### config.mk
export PLATFORM = asap7
export DESIGN_NAME = pp_level_accumulator
export DESIGN_NICKNAME = d
export VERILOG_FILES = /design/src/rtl/pp_level_accumulator_pkg.sv /design/src/rtl/pp_level_accumulator_segment_mux.sv /design/src/rtl/pp_level_accumulator.sv
export SDC_FILE = /design/constraint.sdc
export NUM_CORES = 1
export LEC_CHECK = 0
export BUFFER_PORTS_ARGS = -buffer_cell BUFx3_ASAP7_75t_R
export CAP_MARGIN = 40
export CELL_PAD_IN_SITES_DETAIL_PLACEMENT = 0
export CELL_PAD_IN_SITES_GLOBAL_PLACEMENT = 1
export CORE_MARGIN = 0.5
export CORE_UTILIZATION = 50
export CORNER = BC
export CTS_BUF_LIST = BUFx16f_ASAP7_75t_R
export CTS_CLUSTER_DIAMETER = 50
export DETAILED_ROUTE_END_ITERATION = 16
export PLACE_DENSITY_LB_ADDON = 0.1
export SYNTH_ARGS = -nofsm -noshare
export SYNTH_HDL_FRONTEND = slang
export SYNTH_SLANG_ARGS = --single-unit
### constraint.sdc
# times in ps, capacitances in fF
create_clock -name Clk -period 1650 [get_ports Clk]
set_clock_uncertainty 20 [all_clocks]
set_input_delay 165 -clock Clk [delete_from_list [all_inputs] [get_ports Clk]]
set_output_delay 165 -clock Clk [all_outputs]
set_load 1 [all_outputs]
### src/rtl/pp_level_accumulator_pkg.sv
// Shared definitions for the L4 level accumulator: FSM encoding and the
// partial-product vector geometry also used by the partial-product generator.
package pp_level_accumulator_pkg;

  typedef enum logic [1:0] {
    ST_IDLE  = 2'd0,
    ST_ACCUM = 2'd1,
    ST_DONE  = 2'd2
  } state_e;

  localparam int LVL_W = 4;

  // Total bits occupied by levels 1..n of a PP vector.
  function automatic int pp_length(input int m, input int n);
    return (m + 1) * n - (n * (n + 1)) / 2;
  endfunction

  function automatic int seg_width(input int m, input int j);
    return m - j + 1;
  endfunction

  // MSB index of level j inside a vector holding max_level levels.
  function automatic int seg_hi(input int m, input int max_level, input int j);
    return pp_length(m, max_level) - 1 - pp_length(m, j - 1);
  endfunction

  function automatic int seg_shift(input int m, input int j);
    return m + 1 - 2 * j;
  endfunction

endpackage

### src/rtl/pp_level_accumulator_segment_mux.sv
// Picks the level-lvl segment out of a concatenated PP vector and returns it
// zero-extended and shifted to its weight in the 2M+2-bit product.
module pp_segment_mux
  import pp_level_accumulator_pkg::*;
#(
  parameter  int MANTISSA_WIDTH = 23,
  parameter  int MAX_LEVEL      = 9,
  localparam int PP_LEN         = pp_length(MANTISSA_WIDTH, MAX_LEVEL),
  localparam int PROD_W         = 2 * MANTISSA_WIDTH + 2
) (
  input  logic [PP_LEN-1:0] pp_i,
  input  logic [LVL_W-1:0]  lvl_i,
  output logic [PROD_W-1:0] seg_o
);

  logic [PROD_W-1:0] aligned [1:MAX_LEVEL];

  for (genvar j = 1; j <= MAX_LEVEL; j++) begin : g_level
    localparam int W  = seg_width(MANTISSA_WIDTH, j);
    localparam int HI = seg_hi(MANTISSA_WIDTH, MAX_LEVEL, j);
    localparam int SH = seg_shift(MANTISSA_WIDTH, j);
    assign aligned[j] = PROD_W'(pp_i[HI -: W]) << SH;
  end

  // NOTE: seg_o gets a default before the loop so every path assigns it and no latch is inferred.
  always_comb begin
    seg_o = '0;
    for (int j = 1; j <= MAX_LEVEL; j++) begin
      if (lvl_i == LVL_W'(j)) seg_o = aligned[j];
    end
  end

endmodule

### src/rtl/pp_level_accumulator.sv
// Sums the per-level partial products onto 1 + X + Y, one level per cycle,
// producing the approximate (1.X)*(1.Y) mantissa product.
module pp_level_accumulator
  import pp_level_accumulator_pkg::*;
#(
  parameter  int MANTISSA_WIDTH = 23,
  parameter  int MAX_LEVEL      = 9,
  localparam int PP_LEN         = pp_length(MANTISSA_WIDTH, MAX_LEVEL),
  localparam int PROD_W         = 2 * MANTISSA_WIDTH + 2
) (
  input  logic                      Clk,
  input  logic                      Rst_n,
  input  logic                      In_Valid,
  output logic                      In_Ready,
  input  logic [MANTISSA_WIDTH-1:0] Mantissa_X,
  input  logic [MANTISSA_WIDTH-1:0] Mantissa_Y,
  input  logic [PP_LEN-1:0]         Partial_Product_X,
  input  logic [PP_LEN-1:0]         Partial_Product_Y,
  input  logic [LVL_W-1:0]          Level_Cfg,
  output logic                      Out_Valid,
  input  logic                      Out_Ready,
  output logic [PROD_W-1:0]         Product
);

  localparam int M = MANTISSA_WIDTH;

  state_e              state_q, state_d;
  logic [LVL_W-1:0]    lvl_q, lvl_d;
  logic [LVL_W-1:0]    cfg_q, cfg_d;
  logic [PP_LEN-1:0]   ppx_q, ppx_d;
  logic [PP_LEN-1:0]   ppy_q, ppy_d;
  logic [PROD_W-1:0]   acc_q, acc_d;

  logic [LVL_W-1:0]    cfg_clamped;
  logic [PROD_W-1:0]   seg_x, seg_y;
  logic [PROD_W-1:0]   add_a, add_b, add_c, acc_sum;

  assign cfg_clamped = (Level_Cfg > LVL_W'(MAX_LEVEL)) ? LVL_W'(MAX_LEVEL) : Level_Cfg;

  pp_segment_mux #(
    .MANTISSA_WIDTH (MANTISSA_WIDTH),
    .MAX_LEVEL      (MAX_LEVEL)
  ) u_seg_x (
    .pp_i  (ppx_q),
    .lvl_i (lvl_q),
    .seg_o (seg_x)
  );

  pp_segment_mux #(
    .MANTISSA_WIDTH (MANTISSA_WIDTH),
    .MAX_LEVEL      (MAX_LEVEL)
  ) u_seg_y (
    .pp_i  (ppy_q),
    .lvl_i (lvl_q),
    .seg_o (seg_y)
  );

  // The single 3-input adder builds the base term in IDLE and adds one level per ACCUM cycle.
  always_comb begin
    if (state_q == ST_IDLE) begin
      add_a = PROD_W'(1) << (2 * M);
      add_b = PROD_W'(Mantissa_X) << M;
      add_c = PROD_W'(Mantissa_Y) << M;
    end else begin
      add_a = acc_q;
      add_b = seg_x;
      add_c = seg_y;
    end
  end

  assign acc_sum = add_a + add_b + add_c;

  // FSM: state register
  // NOTE: sequential state uses non-blocking assignments so every flop samples pre-edge values.
  always_ff @(posedge Clk or negedge Rst_n) begin
    if (!Rst_n) state_q <= ST_IDLE;
    else        state_q <= state_d;
  end

  // FSM: next state
  always_comb begin
    state_d = state_q;
    unique case (state_q)
      ST_IDLE:  if (In_Valid) state_d = (cfg_clamped == '0) ? ST_DONE : ST_ACCUM;
      ST_ACCUM: if (lvl_q == cfg_q) state_d = ST_DONE;
      ST_DONE:  if (Out_Ready) state_d = ST_IDLE;
      default:  state_d = ST_IDLE;
    endcase
  end

  // FSM: outputs
  always_comb begin
    In_Ready  = 1'b0;
    Out_Valid = 1'b0;
    unique case (state_q)
      ST_IDLE: In_Ready  = 1'b1;
      ST_DONE: Out_Valid = 1'b1;
      default: ;
    endcase
    Product = Out_Valid ? acc_q : '0;
  end

  // Datapath next state: inputs are captured only on the accept cycle.
  always_comb begin
    lvl_d = lvl_q;
    cfg_d = cfg_q;
    ppx_d = ppx_q;
    ppy_d = ppy_q;
    acc_d = acc_q;
    unique case (state_q)
      ST_IDLE: begin
        if (In_Valid) begin
          ppx_d = Partial_Product_X;
          ppy_d = Partial_Product_Y;
          cfg_d = cfg_clamped;
          acc_d = acc_sum;
          lvl_d = LVL_W'(1);
        end
      end
      ST_ACCUM: begin
        acc_d = acc_sum;
        if (lvl_q != cfg_q) lvl_d = lvl_q + LVL_W'(1);
      end
      default: ;
    endcase
  end

  // NOTE: the capture registers are reset too, so a reset mid-operation leaves no stale operands behind.
  always_ff @(posedge Clk or negedge Rst_n) begin
    if (!Rst_n) begin
      lvl_q <= '0;
      cfg_q <= '0;
      ppx_q <= '0;
      ppy_q <= '0;
      acc_q <= '0;
    end else begin
      lvl_q <= lvl_d;
      cfg_q <= cfg_d;
      ppx_q <= ppx_d;
      ppy_q <= ppy_d;
      acc_q <= acc_d;
    end
  end

endmodule

Word-level counts from Yosys, hierarchy flattened
Cells that the tools add are included. Widths: inputs -> output; s select.

Add/subtract/negate cells: 3. Magnitude comparators: 1. Equality and inequality tests: 17. Mux-type cells: 35. Reduce and logical (&&, ||, !) cells: 7.

Operator list (count): $mux 48 (21); $add 48x48->48 (2); $pmux 48 s2 (1); $mux 45 (2); $eq 4x3->1 const B (4); $mux 4 (3); $eq 4x2->1 const B (2); $eq 4x4->1 const B (2); $mux 2 (4); $ne 2x2->1 const B (4); $pmux 4 s2 (1); $pmux 2 s3 (1); $reduce_and 3->1 (2); $add 4x1->4 const B (1); $eq 4x1->1 const B (1); $eq 4x4->1 (1); $gt 4x4->1 const B (1); $logic_not 4->1 (1); $ne 4x4->1 (1); $reduce_and 2->1 (2); $eq 2x1->1 const B (1); $eq 2x2->1 const B (1); $logic_not 2->1 (1); $mux 1 (2); $reduce_bool 2->1 (1).

Flip-flop bits (word level): 400. Input bits: 396. Output and inout bits: 50. Logic and storage cells: 69.

Longest topological paths before layout
Gate-level depths: netlist of the first run.

Depth after elaboration: 15. Depth in mapped cells: 23.

By module
Synthesis of the first run repeated with hierarchy kept, for this count alone.

Cell total of the unflattened synthesis: 3029. Area total of the unflattened synthesis: 396.897 µm².

Modules (own cells, without submodules): pp_level_accumulator (instances 1, cells each 2611, area each 352.413 µm², sequential area each 151.632 µm²); pp_segment_mux (u_seg_y) (instances 1, cells each 215, area each 22.818 µm², sequential area each 0.000 µm²); pp_segment_mux (u_seg_x) (instances 1, cells each 203, area each 21.666 µm², sequential area each 0.000 µm²).

Least setup slack after synthesis of the first run
No wires, ideal clock.

Path type: register to register. Start: register state_q[0]. End: register acc_q[44]. Library setup time: 15.4 ps. Arrival: 577.1 ps. Required time: 1614.6 ps. Path slack: 1037.5 ps. Stages on the path, launching flop included: 22. Path buffers: 8. Period minus slack after synthesis: 612.5 ps. Cells stage by stage: DFFASRHQNx1 > BUFx2 > NAND2x1 > INVx1 > BUFx2 > BUFx2 > BUFx2 > BUFx2 > BUFx2 > BUFx2 > BUFx2 > NOR2x1 > FAx1 > OR2x2 > MAJx2 > OA21x2 > MAJx2 > MAJx2 > MAJx2 > MAJx2 > OA211x2 > AOI221x1.

Cells in the longest elaborated chain, start to end: 6. Elaborated cells on any way between the ends: 12. Classes of those cells: 2 x add/sub; 2 x eq/ne; 5 x mux; 3 x reduce/logical.

Ends and longest elaborated chain: from (decl) (RTL line pp_level_accumulator.sv:27) `state_e state_q, state_d;`; from (signal assigned) (RTL line pp_level_accumulator.sv:77) `else state_q <= state_d;`; $logic_not 2->1 (RTL line pp_level_accumulator.sv:60, pp_level_accumulator.sv:110); $mux 48 (RTL line pp_level_accumulator.sv:60) `if (state_q == ST_IDLE) begin`; $add 48x48->48 (2 in a row) (RTL line pp_level_accumulator.sv:71) `assign acc_sum = add_a + add_b + add_c;`; $mux 48 (RTL line pp_level_accumulator.sv:112) `if (In_Valid) begin`; $pmux 48 s2 (RTL line pp_level_accumulator.sv:110) `unique case (state_q)`; to (signal assigned) (RTL line pp_level_accumulator.sv:135) `acc_q <= '0;`; to (signal assigned) (RTL line pp_level_accumulator.sv:141) `acc_q <= acc_d;`; to (decl) (RTL line pp_level_accumulator.sv:32) `logic [PROD_W-1:0] acc_q, acc_d;`.

Parallel ways exist; a longest one is shown, timed or not. The select of a mux whose other input is x is not followed. A chain may end at the register's enable or synchronous reset.

Final worst setup path of the first run
Start: register lvl_q[0]. End: register acc_q[37].

Cells in the longest elaborated chain, start to end: 15. Elaborated cells on any way between the ends: 33. Classes of those cells: 2 x add/sub; 9 x eq/ne; 22 x mux.

Ends and longest elaborated chain: from (decl) (RTL line pp_level_accumulator.sv:28) `logic [LVL_W-1:0] lvl_q, lvl_d;`; from (signal assigned) (RTL line pp_level_accumulator.sv:137) `lvl_q <= lvl_d;`; $eq 4x1->1 (RTL line pp_level_accumulator_segment_mux.sv:29) `if (lvl_i == LVL_W'(j)) seg_o = aligned[j];`; $mux 45 (RTL line pp_level_accumulator_segment_mux.sv:29); $mux 48 (8 in a row) (RTL line pp_level_accumulator_segment_mux.sv:29); $mux 48 (RTL line pp_level_accumulator.sv:60); $add 48x48->48 (RTL line pp_level_accumulator.sv:71); $add 48x48->48 * (RTL line pp_level_accumulator.sv:71); $mux 48 (RTL line pp_level_accumulator.sv:112); $pmux 48 s2 * (RTL line pp_level_accumulator.sv:110).

Every way passes the cells marked *; elsewhere a longest branch is shown, timed or not. The select of a mux whose other input is x is not followed.

==> results, run 1 <==
- The run finished with clean final reports.
- The proportion of layout cells with a drive suffix above 1 is 0.307.
- For this run, design rule violations remaining after detail routing come to 0.
- The pin slew with the least headroom to its limit is between 200 and 300 ps.
- The cell count of the worst reg-to-reg path is 19.
- After global routing the overflow that remains totals 0.
- The die is between 20 and 30 um tall.
- Data on the critical path is required at its endpoint by around 1700 ps.
- The number of buffers and inverters on the critical path is 2.
- Ranked by total cell area, the synthesized netlist is headed by DFFASRHQNx1_ASAP7_75t_R (41%), AO21x1_ASAP7_75t_R (11%), NOR2x1_ASAP7_75t_R (10%).
- Clock tree synthesis found a total of 400 sinks.
- The post-synthesis area per instance is ~0.14 um2.
- The worst register-to-register path ends at acc_q[37].
- Setup repair after global routing left no endpoint under its margin.
- The CTS tree is built.
- The number of buffers on the longest clock path is 3.
- After layout, the minimum clock period comes to between 700 and 800 ps.
- The worst reg2reg path startpoint is lvl_q[0].
- Broken down by cell family, the worst path's largest delay share belongs to compound AO/OA/AOI/OAI gates.
- The initial detailed-routing violation count is 952.
- The synthesis warning total is 1.
- The post-layout instance area is around 430 um2.
- In the global route stage, M4 resource usage came out at 0.0540.
- The routed design has roughly 10 mm of wire.
- The share of the Yosys chip area taken by registers is 0.412.
- Dividing the detail-routed via count by the number of cells gives 8.02.
- The detailed router placed about 29,000 vias in this run.
- In this design, the stage delay of the slowest critical-path cell is around 100 ps.
- The root buffer cell chosen for the clock tree is BUFx16f_ASAP7_75t_R.
- The first global-routing pass estimated between 15 and 20 mm of wire.
- The data arrival time at the worst-slack endpoint is 749 ps.
- The count of H-tree levels built during CTS is 1.
- The critical path starts at lvl_q[0].
- The count of buffers added by post-CTS timing repair for setup is 0.
- Traced cell by cell, the critical path runs through BUFx3 > INVx3 > OR3x1 > OA22x2 > OA211x2 > AO32x1 > FAx1 > AO21x1 > AO221x1 > OA21x2 > OA211x2 > AO21x1 > OA211x2 > OR4x1 > AOI211x1 > OR4x1 > AND3x2 > XNOR2x2 > AO21x1.
- The max-cap check violation count is 0.
- The element type at the critical path start is a flip-flop.
- Port buffering added roughly 450 buffers.
- After synthesis the netlist holds a flip-flop and latch count of 400.
- 0 antenna diodes ended up in the layout.
- Once the clock tree was built, the resizer swapped 0 gates to a different size.
- The slowest cell on the critical path is DFFASRHQNx1_ASAP7_75t_R.
- Adding up every negative setup slack in the final design gives 0 ps.
- The synthesized netlist occupies a cell area of 368 um2.
- The path type of the worst min-delay path is reg2reg.
- The first detailed-routing pass ran for 4 iterations.
- 446 I/O pins were placed.
- After legalization and detailed placement, the total HPWL measured slightly below 8 mm.
- For this run, the total global-route usage over all layers was measured as 0.153.
- Dividing the detail-routed wire length by the instance count gives 2.90 um.
- Dividing the final minimum period by the clock period gives 0.438.
- The total of endpoints with negative setup slack in the final report is 0.
- The primary flip-flop cell chosen by synthesis mapping is DFFASRHQNx1_ASAP7_75t_R.
- The capturing element of the worst setup path is acc_q[37].
- DFFASRHQNx1_ASAP7_75t_R takes more of the synthesized area than any other cell.
- The full die area is approximately 790 um2.
- The number of CTS-inserted buffers is 23.
- The setup check on the worst reg-to-reg path leaves a slack of between 900 and 1000 ps.
- The M2 routing resource usage after global routing is 0.400.
- After technology mapping, the gate count stands at approximately 2,600.
- Clock latency on the worst-skew pair, taken at its later pin, is between 60 and 70 ps.
- Entering global routing, the biggest net connects 113 pins.
- The layout-stage area growth over the synthesis result is 18.1%.
- The share of the synthesized area in the top cell type is 0.412.
- The number of global-route vias before repair is ~25,000.
- The type of the worst setup path is reg2reg.
- The weighted congestion reported at the end of routability-driven placement is between 0.6 and 0.7.
- The logic depth of the worst setup path including buffers is 19.
- For this run, global-route usage on M3 was measured as 0.276.
- The proportion of register bits with asynchronous set or reset after synthesis is 1.00.
- The capturing element type of the critical path is a flip-flop.
- The number of hold violations in the final report is 0.
- The worst pin sits at a relative slew slack of 0.129.
- The initial cell density of the core is 0.504.
- The remaining antenna violation count after routing is 0.
- The placeable core region is 730 um2.
- The clock-pin slew reported for the worst setup and hold paths after clock tree synthesis is about 14 ps.
- Row generation in the floorplan step produced 100 rows.
- The layer flagged by global routing as most heavily used is M2.
- The number of hold buffers added after cts is 0.
- The number of slew-limit violations in the final report is 0.
- The number of nets in the final layout is 3,722.
- The maximum clock frequency is around 1400 MHz.
- In this run the cell area measured after placement is approximately 420 um2.
- The die outline width is 28.1 um.
- In this run the worst path has a maximum fanout of 53.
- The netlist uses 51 different library cells.
cell type report:
type | instances | area [um2]
clock buffer | 23 | 7.38
clock inverter | 18 | 3.44
fill | 3872 | 296
inverter | 84 | 3.81
multi-input combinational | 1923 | 199
sequential | 400 | 152
tap | 251 | 7.32
tie | 400 | 17.5
timing repair buffer | 475 | 44.3
metrics by stage:
step / instances / utilization / hold WS, ps / setup WS, ps
final: 3574 / 0.595 / 20.5 / 928
after global routing: 3574 / 0.595 / 21.4 / 918
after CTS: 3572 / 0.594 / 20.8 / 947
after detailed placement: 3531 / 0.579 / 20.6 / 948
after global placement: 3523 / 0.576 / 20.5 / 952
after floorplan: 2984 / - / 18.1 / 1037
routing by layer:
layer	up-vias	wire length, um
M7	-	0
M6	0	3
M5	4	357
M4	346	1540
M3	2396	4580
M2	15900	3890
M1	9996	-
worst min path at each step:
stage,start,endpoint,slack (ps),cells past startpoint
2_1_floorplan,cfg_q[1],cfg_q[1],18,1
3_3_place_gp,cfg_q[1],cfg_q[1],21,1
3_5_place_dp,cfg_q[1],cfg_q[1],21,1
4_1_cts,cfg_q[2],cfg_q[2],21,1
5_1_grt,cfg_q[1],cfg_q[1],21,1
6_report,cfg_q[2],cfg_q[2],20,1
cell usage after synthesis, types with 4 or more instances:
cell type	instances
AND4x1_ASAP7_75t_R	19
OR4x1_ASAP7_75t_R	41
AOI221x1_ASAP7_75t_R	11
OA31x2_ASAP7_75t_R	8
AO211x2_ASAP7_75t_R	4
INVx1_ASAP7_75t_R	80
AND5x1_ASAP7_75t_R	7
NOR2x1_ASAP7_75t_R	436
AO31x2_ASAP7_75t_R	7
OA21x2_ASAP7_75t_R	79
OA211x2_ASAP7_75t_R	25
NOR3x1_ASAP7_75t_R	5
DFFASRHQNx1_ASAP7_75t_R	400
AO21x1_ASAP7_75t_R	465
AOI21x1_ASAP7_75t_R	35
AO221x1_ASAP7_75t_R	16
AO22x1_ASAP7_75t_R	7
AOI22x1_ASAP7_75t_R	4
NAND3x1_ASAP7_75t_R	6
AOI211x1_ASAP7_75t_R	8
OA22x2_ASAP7_75t_R	48
XNOR2x2_ASAP7_75t_R	57
OA222x2_ASAP7_75t_R	12
AO32x1_ASAP7_75t_R	11
OR3x1_ASAP7_75t_R	106
OAI22x1_ASAP7_75t_R	30
OA33x2_ASAP7_75t_R	4
MAJx2_ASAP7_75t_R	63
NAND2x1_ASAP7_75t_R	92
AND2x2_ASAP7_75t_R	88
BUFx6f_ASAP7_75t_R	6
BUFx2_ASAP7_75t_R	160
FAx1_ASAP7_75t_R	19
XOR2x2_ASAP7_75t_R	34
OAI21x1_ASAP7_75t_R	34
OR2x2_ASAP7_75t_R	58
BUFx3_ASAP7_75t_R	9
AND3x1_ASAP7_75t_R	70
layout by cell type (no fill, tap or decap), drive strengths merged, types with 5 or more instances in the layout:
cell       count
OA222         12
AND5           7
OA21          79
AO21         465
AO31           7
AO22           7
FA            19
CKINVDC        8
AND3          71
MAJ           63
AND2          89
INV           94
OR2           59
NAND2         94
AND4          19
AOI211         8
XNOR2         59
NOR3           5
TIEHI        400
OA211         25
NAND3          6
DFFASRHQN    400
AO32          11
OAI22         30
AO221         16
OAI21         34
AOI21         35
XOR2          34
AOI221        11
OA31           8
BUF          498
NOR2         437
OA22          48
OR3          106
OR4           41
sequential cells by signal, indices dropped and copies added (netlist names):
name and cells:
acc_q 48, ppx_q 171, ppy_q 171, state_q 2, cfg_q 4, lvl_q 4
logic make-up (layout without fill, tap and decap cells):
| group | count (synthesis) | count (layout) | share of synthesized area |
|---|---|---|---|
| simple gates | 936 | 936 | 0.229 |
| flops | 400 | 400 | 0.412 |
| buf+inv | 261 | 600 | 0.0471 |
| compound gates | 812 | 812 | 0.238 |
| xor+xnor | 93 | 93 | 0.0406 |
| other cells | 1 | 400 | 0.000119 |
| fa+ha+maj | 82 | 82 | 0.0330 |
Power of run 1 is not shown: default switching activity piles up to over one toggle a cycle in this logic, so the estimate is an artifact.
==> inputs of run 2 (changes only) <==
Settings changed: CORE_UTILIZATION 50 to 47.
Clock period 1650 ps to 690 ps, I/O delays scaled along.
==> run 2 against run 1 <==
Net effect:
- final cell count up 11%
- setup slack worse by 870 ps
- worst hold slack worse by 14 ps
- largest cell class unchanged
- first-iteration DRC count down 3.2%
- final area up 5.7%
- register-to-register slack worse by 870 ps
- non-clock buffer count up 375
==> results, run 2 (synthesis gave the netlist of run 1 again) <==
- In this run the vertical extent of the chip is a little under 30 um.
- The max-cap check violation count is 0.
- The flow ran to the end, and the final reports show no timing, DRC or antenna violations.
- The CTS tree is built.
- The largest registers in the layout are ppx_q (171), ppy_q (171), acc_q (48).
- The cell count of the worst reg-to-reg path is 15.
- The wire-length estimate of the detail-placed layout is around 8 mm.
- The total of endpoints with negative setup slack in the final report is 0.
- The count of buffers added on input and output ports is approximately 450.
- The clock passes through at most 3 buffers.
- The average wire per cell in the routed design is roughly 2.7 um.
- The wire length on M3 is ~5 mm.
- The floorplan has slightly above 100 rows.
- The number of filler instances in the final layout is about 4,100.
- The total track usage is 0.151.
- The number of clock buffers added by TritonCTS is 23.
- The total negative slack for setup checks is 0 ps.
- Entering global routing, the biggest net connects ~110 pins.
- The repair_antennas step left the layout with diodes totalling 0.
- Leaving out fill and tap cells, the most frequent cell in the layout is BUFx3_ASAP7_75t_R.
- The path type of the worst min-delay path is in2reg.
- The pin slew with the least headroom to its limit is about 300 ps.
- The remaining antenna violation count after routing is 0.
- The number of hold violations in the final report is 0.
- The capturing element type of the critical path is a flip-flop.
- For this run, the post-layout net count is approximately 4,100.
- After detailed routing, the total wire length is between 10 and 15 mm.
- The final critical-path required period is between 600 and 700 ps.
- The placeable core region is 776 um2.
- The top-level I/O count is about 450.
- The number of slew-limit violations in the final report is 0.
- In the finished design, the share of the clock period the worst path needs comes to 0.910.
- The count of buffers added by post-CTS timing repair for setup is 0.
- The die outline width is a little under 30 um.
- For this run, design rule violations remaining after detail routing come to 0.
- The number of global-route vias before repair is 27,000.
- The critical-path maximum fanout is 21.
- For this block, wires on M2 add up to between 4 and 5 mm.
- The worst endpoint required time is 717 ps.
- The layout-stage area growth over the synthesis result is 24.8%.
- The weighted congestion reported at the end of routability-driven placement is between 0.6 and 0.7.
- The worst-case headroom to the max-slew limit is 0.0560.
- The initial detailed-routing violation count is roughly 920.
- The pre-antenna-repair detailed-routing pass consisted of 5 iterations.
- The via total after detailed routing is 30,500.
- Setup repair after global routing left no endpoint under its margin.
- Derived from the worst setup path, the maximum achievable clock frequency is 1590 MHz.
- The first-pass GRT wire length is ~16 mm.
- The library cells used most frequently in the layout, excluding fill and tap cells, are BUFx3_ASAP7_75t_R (474), AO21x1_ASAP7_75t_R (465), NOR2x1_ASAP7_75t_R (436).
- The element type at the critical path start is a flip-flop.
- By startpoint and endpoint, the worst setup path is classified as reg2reg.
- The number of hold buffers added after cts is ~360.
- The clock latency at the later pin of the worst-skew pair is between 60 and 70 ps.
- Using the TritonRoute via totals, the vias-per-cell ratio works out to a little under 8.
- The initial utilization of the core area, before any placement, comes to 0.474.
- Setup slack on the worst reg-to-reg path comes out at ~62 ps.
- Clock-pin slew was measured on the worst setup and hold paths at between 15 and 20 ps.
- The number of cells on the worst hold path is 3.
- Of the cells placed in the final design, the portion with a size suffix greater than 1 is 0.377.
- The data arrival time at the worst-slack endpoint is between 600 and 700 ps.
- After global routing the overflow that remains totals 0.
- The wire length on M4 is 1.40 mm.
- In this run, post-CTS repair resized a total of 0 instances.
- The full die area is 840 um2.
- The number of sinks on the clock net is 400.
- In this run the number of H-tree levels came out at 1.
- The root buffer cell is BUFx16f_ASAP7_75t_R.
## run 2: cell count changes in the layout (fill, tap and decap cells not counted), sizes merged
cell,previous run,this run
INV,94,101
BUF,498,873
CKINVDC,8,1
## run 2: area by class of cell
cell class / count / area (um2) / area share
clock buffer: 23 / 7.38 / 0.0161
clock inverter: 18 / 1.76 / 0.00384
inverter: 84 / 3.81 / 0.00829
multi-input combinational: 1923 / 199 / 0.433
sequential: 400 / 152 / 0.330
tap: 258 / 7.52 / 0.0164
tie: 400 / 17.5 / 0.0381
timing repair buffer: 850 / 70.6 / 0.154
## run 2: path summary, 6_finish.rpt
check,startpoint,endpoint
max reg2reg,lvl_q[2],acc_q[44]
min reg2reg,cfg_q[1],cfg_q[1]
min,Partial_Product_Y[159],ppy_q[159]
min in group asynchronous,Rst_n,ppx_q[1]
max,lvl_q[2],acc_q[44]
max in group asynchronous,Rst_n,ppy_q[97]
## run 2: per-stage QoR
| step | hold slack (ps) | instances | util | setup slack (ps) | instance area (um2) |
|---|---|---|---|---|---|
| floorplan | 18.1 | 2984 | - | 77.5 | 385 |
| global route | 1.44 | 3956 | 0.592 | 51.0 | 459 |
| detailed placement | 19.8 | 3552 | 0.545 | 64.8 | 423 |
| finish | 6.94 | 3956 | 0.592 | 62.1 | 459 |
| global placement | 19.3 | 3549 | 0.544 | 73.9 | 422 |
| CTS | 0.0123 | 3955 | 0.591 | 68.6 | 459 |
## run 2: critical path: stages, from the launching register on
cell,delay (ps)
DFFASRHQNx1_ASAP7_75t_R,89
NAND2x2_ASAP7_75t_R,48
OR3x1_ASAP7_75t_R,67
BUFx3_ASAP7_75t_R,42
OA211x2_ASAP7_75t_R,31
INVx1_ASAP7_75t_R,8
OA21x2_ASAP7_75t_R,19
FAx1_ASAP7_75t_R,89
MAJx2_ASAP7_75t_R,41
OA21x2_ASAP7_75t_R,21
MAJx2_ASAP7_75t_R,21
MAJx2_ASAP7_75t_R,21
MAJx2_ASAP7_75t_R,21
MAJx2_ASAP7_75t_R,22
OA211x2_ASAP7_75t_R,28
AOI221x1_ASAP7_75t_R,10
## run 2: layer usage
layer  global-route usage  part of all wire  vias up
M7               0.000467           0.00028        -
M6                      0                 0        2
M5                 0.0274             0.032        4
M4                 0.0338              0.13      359
M3                  0.285              0.45     2490
M2                  0.399              0.38    16900
M1                      -                 -    10700
Power of run 2 is left out for the same reason.
